<file path="src/rtl/ws2812_multi_capture.sv">
// WS2812B multi-LED sniffer: captures the first NUM_LEDS*BYTES_PER_LED bytes of each frame and forwards the rest.
// `WS2812_PASSTHRU_EN enables forwarding of surplus bytes on dout; when it is undefined, dout is tied low.
module ws2812_multi_capture #(
  parameter int CLK_HZ           = 64000000,
  parameter int THRESHOLD_CYCLES = 38,
  parameter int IDLE_CYCLES      = 3840,
  parameter int NUM_LEDS         = 4,
  parameter int BYTES_PER_LED    = 3
) (
  input  logic       clk,
  input  logic       reset,
  input  logic       din,
  output logic       dout,
  input  logic [3:0] address,
  input  logic       data_write,
  input  logic [7:0] data_in,
  output logic [7:0] data_out,
  output logic       frame_ready
);

  localparam int CAP = NUM_LEDS * BYTES_PER_LED;
  localparam int LW  = $clog2(IDLE_CYCLES + 1);
  localparam logic [7:0]    THR       = 8'(THRESHOLD_CYCLES);
  localparam logic [LW-1:0] IDLE_LAST = LW'(IDLE_CYCLES - 1);
  localparam logic [3:0]    CAP_W     = 4'(CAP);
  localparam logic [3:0]    CAP_LAST  = 4'(CAP - 1);

  generate
    if (CAP < 1 || CAP > 14 || CLK_HZ <= 0) begin : g_cap_check
      $error("ws2812_multi_capture: NUM_LEDS*BYTES_PER_LED must be within 1..14");
    end
  endgenerate

  typedef enum logic [1:0] {WAIT_IDLE, CAPTURE, FORWARD} state_t;

  state_t          state, state_n;
  logic            din_d;
  logic [7:0]      high_cnt;
  logic [LW-1:0]   low_cnt;
  logic            idle_hold;
  logic [6:0]      shift_reg;
  logic [2:0]      bit_cnt;
  logic [3:0]      byte_idx;
  logic [7:0]      cap_buf [CAP];
  logic            ready, ovf, short_flag;
  logic [3:0]      last_count;

  logic rise, fall, bit_val, idle_pulse, byte_done, cap_done;
  logic clr_ready, clr_ovf, clr_short, set_short;

  assign rise       = din & ~din_d;
  assign fall       = ~din & din_d;
  assign bit_val    = high_cnt > THR;
  assign idle_pulse = ~din & ~idle_hold & (low_cnt == IDLE_LAST);
  assign byte_done  = (state == CAPTURE) & fall & (bit_cnt == 3'd7);
  assign cap_done   = byte_done & (byte_idx == CAP_LAST);
  assign set_short  = idle_pulse & (state == CAPTURE) & (byte_idx != 4'd0) & (byte_idx < CAP_W);
  assign clr_ready  = data_write & (address == 4'hF) & data_in[0];
  assign clr_ovf    = data_write & (address == 4'hF) & data_in[1];
  assign clr_short  = data_write & (address == 4'hF) & data_in[2];

  always_ff @(posedge clk) begin
    if (reset) state <= WAIT_IDLE;
    else       state <= state_n;
  end

  always_comb begin
    state_n = state;
    case (state)
      WAIT_IDLE: if (idle_pulse) state_n = CAPTURE;
      CAPTURE: begin
        if (idle_pulse)    state_n = CAPTURE;
        else if (cap_done) state_n = FORWARD;
      end
      FORWARD:   if (idle_pulse) state_n = CAPTURE;
      default:   state_n = WAIT_IDLE;
    endcase
  end

  always_ff @(posedge clk) begin
    if (reset) begin
      din_d      <= 1'b0;
      high_cnt   <= 8'd0;
      low_cnt    <= '0;
      idle_hold  <= 1'b0;
      shift_reg  <= 7'd0;
      bit_cnt    <= 3'd0;
      byte_idx   <= 4'd0;
      ready      <= 1'b0;
      ovf        <= 1'b0;
      short_flag <= 1'b0;
      last_count <= 4'd0;
      for (int i = 0; i < CAP; i++) cap_buf[i] <= 8'd0;
    end else begin
      din_d <= din;

      if (rise)                          high_cnt <= 8'd1;
      else if (din && high_cnt != 8'hFF) high_cnt <= high_cnt + 8'd1;

      // Idle fires once per low period; the hold clears only when din rises again.
      if (din) begin
        low_cnt   <= '0;
        idle_hold <= 1'b0;
      end else if (!idle_hold) begin
        if (idle_pulse) idle_hold <= 1'b1;
        else            low_cnt   <= low_cnt + 1'b1;
      end

      if (idle_pulse) begin
        bit_cnt    <= 3'd0;
        byte_idx   <= 4'd0;
        last_count <= byte_idx;
      end else if (state == CAPTURE && fall) begin
        shift_reg <= {shift_reg[5:0], bit_val};
        bit_cnt   <= bit_cnt + 3'd1;
        if (byte_done) begin
          cap_buf[byte_idx] <= {shift_reg, bit_val};
          byte_idx          <= byte_idx + 4'd1;
          if (cap_done) last_count <= CAP_W;
        end
      end

      ready      <= cap_done | (ready & ~clr_ready);
      ovf        <= (cap_done & ready) | (ovf & ~clr_ovf);
      short_flag <= set_short | (short_flag & ~clr_short);
    end
  end

  always_comb begin
    data_out = 8'h00;
    if (address < CAP_W)       data_out = cap_buf[address];
    else if (address == 4'hE)  data_out = {last_count, 1'b0, short_flag, ovf, ready};
  end

  assign frame_ready = ready;

`ifdef WS2812_PASSTHRU_EN
  assign dout = (state == FORWARD) & din_d;
`else
  assign dout = 1'b0;
`endif

endmodule

</file>
<file path="config.mk">
export PLATFORM = asap7
export DESIGN_NAME = ws2812_multi_capture
export DESIGN_NICKNAME = d
export VERILOG_FILES = /design/src/rtl/ws2812_multi_capture.sv
export SDC_FILE = /design/constraint.sdc
export NUM_CORES = 1
export LEC_CHECK = 0
export BUFFER_PORTS_ARGS = -buffer_cell BUFx2_ASAP7_75t_R
export CAP_MARGIN = 20
export CORE_MARGIN = 1.5
export CORE_UTILIZATION = 60
export CORNER = WC
export DETAILED_ROUTE_END_ITERATION = 8
export PLACE_DENSITY = 0.8
export SLEW_MARGIN = 40
export SYNTH_ARGS = -nofsm -noshare
export SYNTH_HDL_FRONTEND = slang
export SYNTH_SLANG_ARGS = --single-unit
</file>
<file path="constraint.sdc">
# times in ps, capacitances in fF
create_clock -name clk -period 1320 [get_ports clk]
set_input_delay 66 -clock clk [delete_from_list [all_inputs] [get_ports clk]]
set_output_delay 66 -clock clk [all_outputs]
set_load 1 [all_outputs]
</file>
==> flow_metrics.tcl, run 1 <==
set metrics [dict create \
    hold_class "input pin to flop" \
    initial_utilization_pct 60.8 \
    io_buffers 19 \
    crit_family "simple AND/OR/NAND/NOR gates" \
    critPathMaxFanout 15 \
    intPower_w 0.000170 \
    status "complete, no violations" \
    synth.largest_area_cell "DFFHQNx1" \
    cts_hold_buf 3 \
    max-slew-margin-rel_pct 45.5 \
    crit_type "flop to flop" \
    fp.dieW_um 16.4 \
    path_clk_slew_ps 22 \
    vias 7361 \
    cts_htree_levels 4 \
    synth_compound_area_share_pct 23.3 \
    synth_cell_types 31 \
    synth_most_common_cell "DFFHQNx1" \
    slew_violations 0 \
    tns_ps 0 \
    top_regs "cap_buf x96, low_cnt x12, high_cnt x8" \
    syn_to_final_growth_pct 2.57 \
    path_cells "OR4x1 -> OR5x1 -> NOR2x1 -> BUFx3 -> BUFx3 -> BUFx3 -> OR5x1 -> OAI21x1" \
    cpMostUsedCell "BUFx3" \
    grt_max_degree 70 \
    vias_per_cell 8.15 \
    synth_commonest_cells "141 x DFFHQNx1, 88 x OR3x1, 85 x OAI21x1" \
    hold_viol_final 0 \
    final_util_pct 62.4 \
    rsz0062_at_grt "no" \
    setup_viol 0 \
    drt_pass1_iterations 4 \
    maxCapViolations 0 \
    ir_drop_v 0.000900 \
    synth_xor_xnor_area_share_pct 1.34 \
    grt_pass1_wl_um 3280 \
    drt_iter0_drc 304 \
    ys_seq_elements 141 \
    largest_reg_flops 96 \
    diodes 0 \
    leakage_nw 1420 \
    cts_tree "done" \
    syn_area_um2 107 \
    synthesis.nets 864 \
    clk_latency_ps 123 \
    p_sw_w 0.0000461 \
    dp_hpwl_um 1460 \
    gp_congestion 0.630 \
    required_ps 1429 \
    pwr-share-comb_pct 6.3 \
    largest-register "cap_buf" \
    cts.path.max_buffers 2 \
    ant_nets 0 \
    cts_resized 0 \
    fmax_ghz 1.53 \
    cts_root_buf "BUFx4" \
    synth_adder_area_share_pct 0 \
    synth_top_area_share_pct 38.3 \
    synth_cells 848 \
    fin_crit_sh_pct 49.4 \
    core-area_um2 176 \
    fin_nets 808 \
    totalWireLength_um 2120 \
    synth_comb_area_leader "simple AND/OR/NAND/NOR gates" \
    fillers 852 \
    num_rows 49 \
    max_stage_delay_ps 136 \
    worstMarginPinSlew_ps 175 \
    dieArea_um2 268 \
    syn_area_per_cell_um2 0.127 \
    grt.overflow.total 0 \
    crit_path_end_kind "flop" \
    switching_share_pct 21.2 \
    drcViolationCount 0 \
    finalCriticalPeriod_ps 652 \
    drive_above_1_share_pct 25.2 \
    power_frac_clock_pct 47.5 \
    cts_setup_buffers 0 \
    track_usage_pct 9.56 \
    grt_pass1_vias 6620 \
    power.density_mw_per_mm2 1980 \
    async_flop_share_pct 0 \
    slowest_stage "OR5x1" \
    path_buf_inv 3 \
    clock_skew_ps 7.55 \
    cts_buffers 17 \
    synthSimpleGateAreaFrac_pct 25.8 \
    pin_count 26 \
    synthTopCellsByArea "DFFHQNx1 38%, OAI21x1 9.2%, OR3x1 7.2%, OA211x2 6.8%, BUFx2 5.4%" \
    seq_area_frac_synth_pct 38.3 \
    post_drt_wl_per_cell_um 2.34 \
    cts.sinks 141 \
    crit_arrival_ps 762 \
    startpoint_type "flop" \
    synthFlopType "DFFHQNx1" \
    ys_warn_count 1 \
    seqPwrFrac_pct 46.2 \
    die_h_um 16.4 \
]
## power by group through the flow
stage | Clock (W) | Sequential [W] | Combinational, W
floorplan | 0 | 0.000104 | 0.0000116
global placement | 0 | 0.000104 | 0.0000126
detailed placement | 0 | 0.000104 | 0.0000127
CTS | 0.000104 | 0.000101 | 0.0000129
global route | 0.000107 | 0.000100 | 0.0000142
finish | 0.000103 | 0.000101 | 0.0000137
## area by class of cell
cell class                      instances  area (µm²)  area share [%]
Multi-Input combinational cell        531        54.2            49.2
Sequential cell                       141        41.2            37.4
Clock buffer                           27        5.16            4.69
Timing Repair Buffer                   34        3.28            2.98
Inverter                               66        2.90            2.64
Tap cell                               98        2.86            2.60
Clock inverter                          5       0.452           0.410
Tie cell                                1      0.0437          0.0397
## cell usage in the layout, fill, tap and decap left out, types with 10 or more instances in the layout
cell | Yosys | layout
DFFHQNx1 | 141 | 135
OA211x2 | 63 | 63
BUFx2 | 80 | 26
AND2x2 | 33 | 33
OR2x2 | 15 | 15
NOR2x1 | 25 | 25
OR3x1 | 88 | 88
NAND2x1 | 61 | 61
AO21x1 | 40 | 40
AND5x1 | 10 | 10
OR5x1 | 14 | 14
OR4x1 | 16 | 16
BUFx10 | 0 | 21
AND3x1 | 30 | 30
OAI21x1 | 85 | 85
INVx1 | 66 | 65
## kinds of logic after synthesis
logic type,count (synthesis)
simple gates,301
compound gates,221
buf+inv,175
flops,141
xor+xnor,9
other cells,1
## layer usage
layer  up-vias  global-route usage, %  routed length, µm
M5           0                   2.03                 41
M4          45                   2.71                238
M2        4003                   22.2                780
M3         501                   19.5               1060
M6           0                      0                  0
M7           -                      0                  0
M1        2812                      -                  -
## per-stage QoR
| step | std cells | hold WS (ps) | total power, W | worst slack, ps | instance area, µm² |
|---|---|---|---|---|---|
| after global routing | 903 | 0.665 | 0.000222 | 652 | 110 |
| after CTS | 898 | 5.96 | 0.000217 | 674 | 109 |
| after detailed placement | 863 | 85.0 | 0.000117 | 684 | 103 |
| after global placement | 860 | 86.3 | 0.000116 | 680 | 103 |
| final | 903 | 6.16 | 0.000218 | 668 | 110 |
| after floorplan | 848 | 81.5 | 0.000115 | 834 | 107 |
## worst min-delay path, stage by stage
cell	delay, ps
BUFx2	19
BUFx4	44
AOI211x1	19
## path summary, 6_finish.rpt
kind | startpoint | to | slack [ps] | cells past startpoint
max reg2reg | low_cnt[6]$_SDFFE_PP0P_ | cap_buf[6][7]$_SDFFCE_PN0P_ | 668 | 8
min | reset | cap_buf[11][0]$_SDFFCE_PN0P_ | 6 | 3
max | low_cnt[6]$_SDFFE_PP0P_ | cap_buf[6][7]$_SDFFCE_PN0P_ | 668 | 8
min reg2reg | cap_buf[11][0]$_SDFFCE_PN0P_ | cap_buf[11][0]$_SDFFCE_PN0P_ | 86 | 1
Note: power is estimated with default switching activity, not from simulation.
==> run 2: changes to the inputs <==
==> constraint.sdc (replaced) <==
# times in ps, capacitances in fF
create_clock -name clk -period 680 [get_ports clk]
set_input_delay 34 -clock clk [delete_from_list [all_inputs] [get_ports clk]]
set_output_delay 34 -clock clk [all_outputs]
set_load 1 [all_outputs]
==> run 2 against run 1 <==
Sequential power up 93%; sequential share of layout area down 0.37 points; cell count up 0.66%; via count up 1.5%; critical path depth down 3; total power up 100%; largest cell class unchanged; clock power up 120%; combinational power up 88%; utilization up 0.62 points; highest routed layer unchanged; count of clock-buffer cells in the layout down 1; critical endpoint is now cap_buf[0][5]$_SDFFCE_PN0P_; clock skew up 0.60 ps; largest power group unchanged; setup slack worse by 570 ps.
==> flow_metrics.tcl, run 2 (synthesis results as in run 1) <==
set metrics [dict create \
    initial_utilization_pct 60.8 \
    cts_tree "done" \
    grt_max_degree 62 \
    drt_iter0_drc 223 \
    cts_buffers 17 \
    startpoint_type "flop" \
    core-area_um2 176 \
    fin_crit_sh_pct 85.3 \
    largest_reg_flops 96 \
    fmax_ghz 1.72 \
    top_regs "cap_buf x96, low_cnt x12, high_cnt x8" \
    finalCriticalPeriod_ps 580 \
    max-slew-margin-rel_pct 43.2 \
    clock_skew_ps 8.15 \
    status "complete, no violations" \
    path_clk_slew_ps 23 \
    tns_ps 0 \
    dieArea_um2 268 \
    dp_hpwl_um 1480 \
    io_buffers 19 \
    vias_per_cell 8.22 \
    ir_drop_v 0.00159 \
    gp_congestion 0.597 \
    leakage_nw 1430 \
    cts_resized 0 \
    fin_nets 814 \
    slew_violations 0 \
    gr-usage-m4_pct 2.02 \
    maxCapViolations 0 \
    grt_pass1_wl_um 3350 \
    fp.dieW_um 16.4 \
    use_m2_pct 23.0 \
    hold_viol_final 0 \
    cts.sinks 141 \
    drt_pass1_iterations 6 \
    cts_root_buf "BUFx4" \
    hold_class "input pin to flop" \
    diodes 0 \
    grt.m3_usage_pct 19.6 \
    grt.overflow.total 0 \
    crit_path_end_kind "flop" \
    cts_setup_buffers 0 \
    mostFrequentLayoutCell "DFFHQNx1" \
    vias 7468 \
    setup_viol 0 \
    crit_arrival_ps 675 \
    totalWireLength_um 2150 \
    clk_latency_ps 123 \
    cts_htree_levels 4 \
    pin_count 26 \
    final_cells 909 \
    ant_nets 0 \
    post_drt_wl_per_cell_um 2.37 \
    syn_to_final_growth_pct 3.59 \
    drcViolationCount 0 \
    num_rows 49 \
    holdPathStages 4 \
    die_h_um 16.4 \
    critPathMaxFanout 17 \
    final_cell_mix "135 x DFFHQNx1, 88 x OR3x1, 85 x OAI21x1" \
    worstMarginPinSlew_ps 182 \
    required_ps 775 \
    cts.path.max_buffers 2 \
    grt_busiest_layer "M2" \
    drive_above_1_share_pct 25.6 \
    power.density_mw_per_mm2 3990 \
    grt_pass1_vias 6630 \
    dp.cells 864 \
    track_usage_pct 9.74 \
    crit_type "flop to flop" \
    r2r_cells 5 \
    largest-register "cap_buf" \
    rsz0062_at_grt "no" \
]
-- run 2: cell type report --
cell class	count	area, µm²
inverter	66	2.89
sequential	141	41.2
fill	848	65.3
tap	98	2.86
timing repair buffer	40	3.47
multi-input combinational	531	54.2
clock buffer	26	5.73
clock inverter	6	0.802
tie	1	0.0437
-- run 2: power by group --
group	internal (W)	leakage, nW	switching, W
Sequential	0.000194	357	0.000000522
Combinational	0.0000112	948	0.0000136
Clock	0.000143	130	0.0000796
-- run 2: what timing repair did --
| action | 4_1_cts | 5_1_grt |
|---|---|---|
| endpoints found under the setup margin | 0 | 0 |
| hold endpoints to repair | 14 | 0 |
| hold buffers | 11 | 0 |
-- run 2: worst paths after layout --
| check | startpoint | slack, ps | endpoint |
|---|---|---|---|
| worst max-delay path | low_cnt[0]$_SDFFE_PP0P_ | 100 | cap_buf[0][5]$_SDFFCE_PN0P_ |
| worst max register to register | low_cnt[0]$_SDFFE_PP0P_ | 100 | cap_buf[0][5]$_SDFFCE_PN0P_ |
| worst min register to register | cap_buf[11][2]$_SDFFCE_PN0P_ | 86 | cap_buf[11][2]$_SDFFCE_PN0P_ |
| worst min-delay path | din | 13 | high_cnt[2]$_SDFFE_PP0P_ |
-- run 2: worst max-delay path, stage by stage, from the launching register on --
cell and delay (ps):
DFFHQNx1 104, OR4x1 48, OR3x1 92, NOR2x1 121
OR5x1 147, OAI21x1 34
-- run 2: routing by layer --
metal | vias up | wire [µm]
M6 | 0 | 0
M5 | 0 | 57
M3 | 537 | 1080
M4 | 46 | 227
M1 | 2824 | -
M2 | 4061 | 787
M7 | - | 0
-- run 2: through the flow --
stage / hold WS (ps) / worst slack (ps) / total power, W / instance area (µm²) / util, %
6_report: 13.4 / 100 / 0.000443 / 111 / 63.0
5_1_grt: 11.1 / 90.5 / 0.000451 / 111 / 63.0
4_1_cts: 11.2 / 112 / 0.000443 / 111 / 62.7
3_5_place_dp: 84.4 / 120 / 0.000225 / 103 / 58.6
3_3_place_gp: 84.1 / 131 / 0.000225 / 103 / 58.4
2_1_floorplan: 56.8 / 194 / 0.000223 / 107 / -
==> run 3: changes to the inputs <==
--- a/config.mk
+++ b/config.mk
@@ -6,12 +6,11 @@
 export NUM_CORES = 1
 export LEC_CHECK = 0
 export BUFFER_PORTS_ARGS = -buffer_cell BUFx2_ASAP7_75t_R
-export CAP_MARGIN = 20
 export CORE_MARGIN = 1.5
-export CORE_UTILIZATION = 60
+export CORE_UTILIZATION = 56
 export CORNER = WC
 export DETAILED_ROUTE_END_ITERATION = 8
-export PLACE_DENSITY = 0.8
+export PLACE_DENSITY = 0.76
 export SLEW_MARGIN = 40
 export SYNTH_ARGS = -nofsm -noshare
 export SYNTH_HDL_FRONTEND = slang
==> constraint.sdc (replaced) <==
# times in ps, capacitances in fF
create_clock -name clk -period 510 [get_ports clk]
set_input_delay 25.5 -clock clk [delete_from_list [all_inputs] [get_ports clk]]
set_output_delay 25.5 -clock clk [all_outputs]
set_load 1 [all_outputs]
==> run 3 against run 2 <==
Sequential share of layout area is 0.64 points lower; critical path depth is 1 higher; cell count is 3.2% higher; clock power rose by 31%.
==> flow_metrics.tcl, run 3 (synthesis results as in run 1) <==
set metrics [dict create \
    status "complete, no violations" \
    placed_area_um2 106 \
    syn_to_final_growth_pct 5.17 \
    critPathCapture "data_out[1]" \
    ant_nets 0 \
    fin_crit_sh_pct 95.7 \
    dieArea_um2 284 \
    seqPwrFrac_pct 44.1 \
    pre_cts_ws_ps 29.5 \
    power_frac_clock_pct 49.9 \
    r2r_cells 6 \
    path_buf_inv 1 \
    cts.sinks 141 \
    cts_htree_levels 4 \
    track_usage_pct 9.29 \
    rsz0062_at_grt "no" \
    grt_pass1_wl_um 3400 \
    rrSetupSlack_ps 23 \
    worstMarginPinSlew_ps 176 \
    fillers 913 \
    drcViolationCount 0 \
    totalWireLength_um 2190 \
    initial_utilization_pct 57.5 \
    critPathMaxFanout 2 \
    max_stage_delay_ps 85 \
    cts_buffers 17 \
    drive_above_1_share_pct 27.3 \
    setup_viol 0 \
    num_rows 50 \
    setup.worst_path.start "cap_buf[3][1]$_SDFFCE_PN0P_" \
    vias 7528 \
    cts_root_buf "BUFx4" \
    slowest_stage "DFFHQNx1" \
    ir_drop_v 0.00232 \
    maxCapViolations 0 \
    die_h_um 16.8 \
    cpMostUsedCell "OA211x2" \
    vias_per_cell 8.03 \
    setup_ws_ps 22.0 \
    grt_max_degree 46 \
    crit_cells 6 \
    timing.rr.end "cap_buf[3][0]$_SDFFCE_PN0P_" \
    pin_count 26 \
    final_cell_mix "141 x DFFHQNx1, 88 x OR3x1, 85 x OAI21x1" \
    crit_type "flop to output pin" \
    hold_viol_final 0 \
    startpoint_type "flop" \
    max-slew-margin-rel_pct 45.0 \
    hold_class "input pin to flop" \
    finalCriticalPeriod_ps 488 \
    crit_family "compound AO/OA/AOI/OAI gates" \
    diodes 0 \
    dp_hpwl_um 1550 \
    path_cells "NAND2x1 -> OA211x2 -> OR4x1 -> OA211x2 -> AO21x1 -> BUFx2" \
    largest_reg_flops 96 \
    leakage_nw 1470 \
    stdcell_area_um2 113 \
    cts_tree "done" \
    switching_share_pct 20.3 \
    grt_pass1_vias 6884 \
    drt_iter0_drc 285 \
    fp.dieW_um 16.8 \
    core-area_um2 187 \
    p_sw_w 0.000119 \
    power.density_mw_per_mm2 5210 \
    pwr-share-comb_pct 6.0 \
    final_util_pct 60.5 \
    clk_latency_ps 123 \
    fin_nets 842 \
    mostFrequentLayoutCell "DFFHQNx1" \
    required_ps 485 \
    top_regs "cap_buf x96, low_cnt x12, high_cnt x8" \
    cts_resized 0 \
    slew_violations 0 \
    tns_ps 0 \
    io_buffers 19 \
    post_drt_wl_per_cell_um 2.33 \
    drt_pass1_iterations 4 \
    timing.rr.start "low_cnt[10]$_SDFFE_PP0P_" \
    gp_congestion 0.603 \
    crit_arrival_ps 463 \
    crit_path_end_kind "output pin" \
    path_clk_slew_ps 25 \
    clock_skew_ps 7.97 \
    cts.path.max_buffers 2 \
    fmax_ghz 2.05 \
    intPower_w 0.000467 \
    grt.overflow.total 0 \
    largest-register "cap_buf" \
]
-- run 3: cell types whose count changed in the layout (fill, tap and decap cells not counted), sizes merged --
cell	delta
INV	-1
CKINVDC	-1
BUF	+29
-- run 3: cell type report --
class,count,area (µm²),area share [%]
sequential,141,41.1,36.4
multi-input combinational,531,54.2,48.0
timing repair buffer,68,5.53,4.89
inverter,66,2.89,2.56
tap,100,2.92,2.58
clock buffer,27,5.89,5.22
tie,1,0.0437,0.0387
clock inverter,4,0.321,0.284
-- run 3: tightest hold or removal path: cells and delay by family --
| kind | cells | cell delay [ps] |
|---|---|---|
| buffers and inverters | 3 | 91 |
| and+or+nand+nor | 1 | 36 |
-- run 3: worst min path at each step --
stage                                         to  cells after the start       start  slack (ps)
final                           din_d$_SDFF_PP0_                      4         din           9
after global routing            din_d$_SDFF_PP0_                      4         din           6
after CTS                       din_d$_SDFF_PP0_                      4         din           6
after detailed placement  frame_ready$_SDFF_PP0_                      3  data_in[0]          74
after global placement    frame_ready$_SDFF_PP0_                      3  data_in[0]          73
after floorplan            short_flag$_SDFF_PP0_                      2  data_in[2]          48
-- run 3: repair_timing --
action,4_1_cts,5_1_grt
setup buffers,0,0
hold endpoints to repair,35,0
hold buffers,10,0
-- run 3: per-layer routing --
metal	vias to the layer above	global-route usage, %	wire length (µm)
M6	0	0	0
M7	-	0	0
M2	4112	20.1	747
M1	2879	-	-
M3	482	20.2	1170
M4	55	2.75	237
M5	0	1.63	35
-- run 3: stage by stage --
step,power [W],hold slack [ps],std cells
after detailed placement,0.000301,73.7,895
after global placement,0.000301,73.3,895
after CTS,0.000588,6.15,936
after floorplan,0.000297,48.3,848
final,0.000588,9.48,938
after global routing,0.000598,6.18,938
-- run 3: power groups by stage --
stage	combinational (W)	sequential, W	clock [W]
global placement	0.0000328	0.000268	0
CTS	0.0000341	0.000260	0.000294
global route	0.0000367	0.000259	0.000302
detailed placement	0.0000332	0.000268	0
finish	0.0000353	0.000259	0.000293
floorplan	0.0000283	0.000268	0
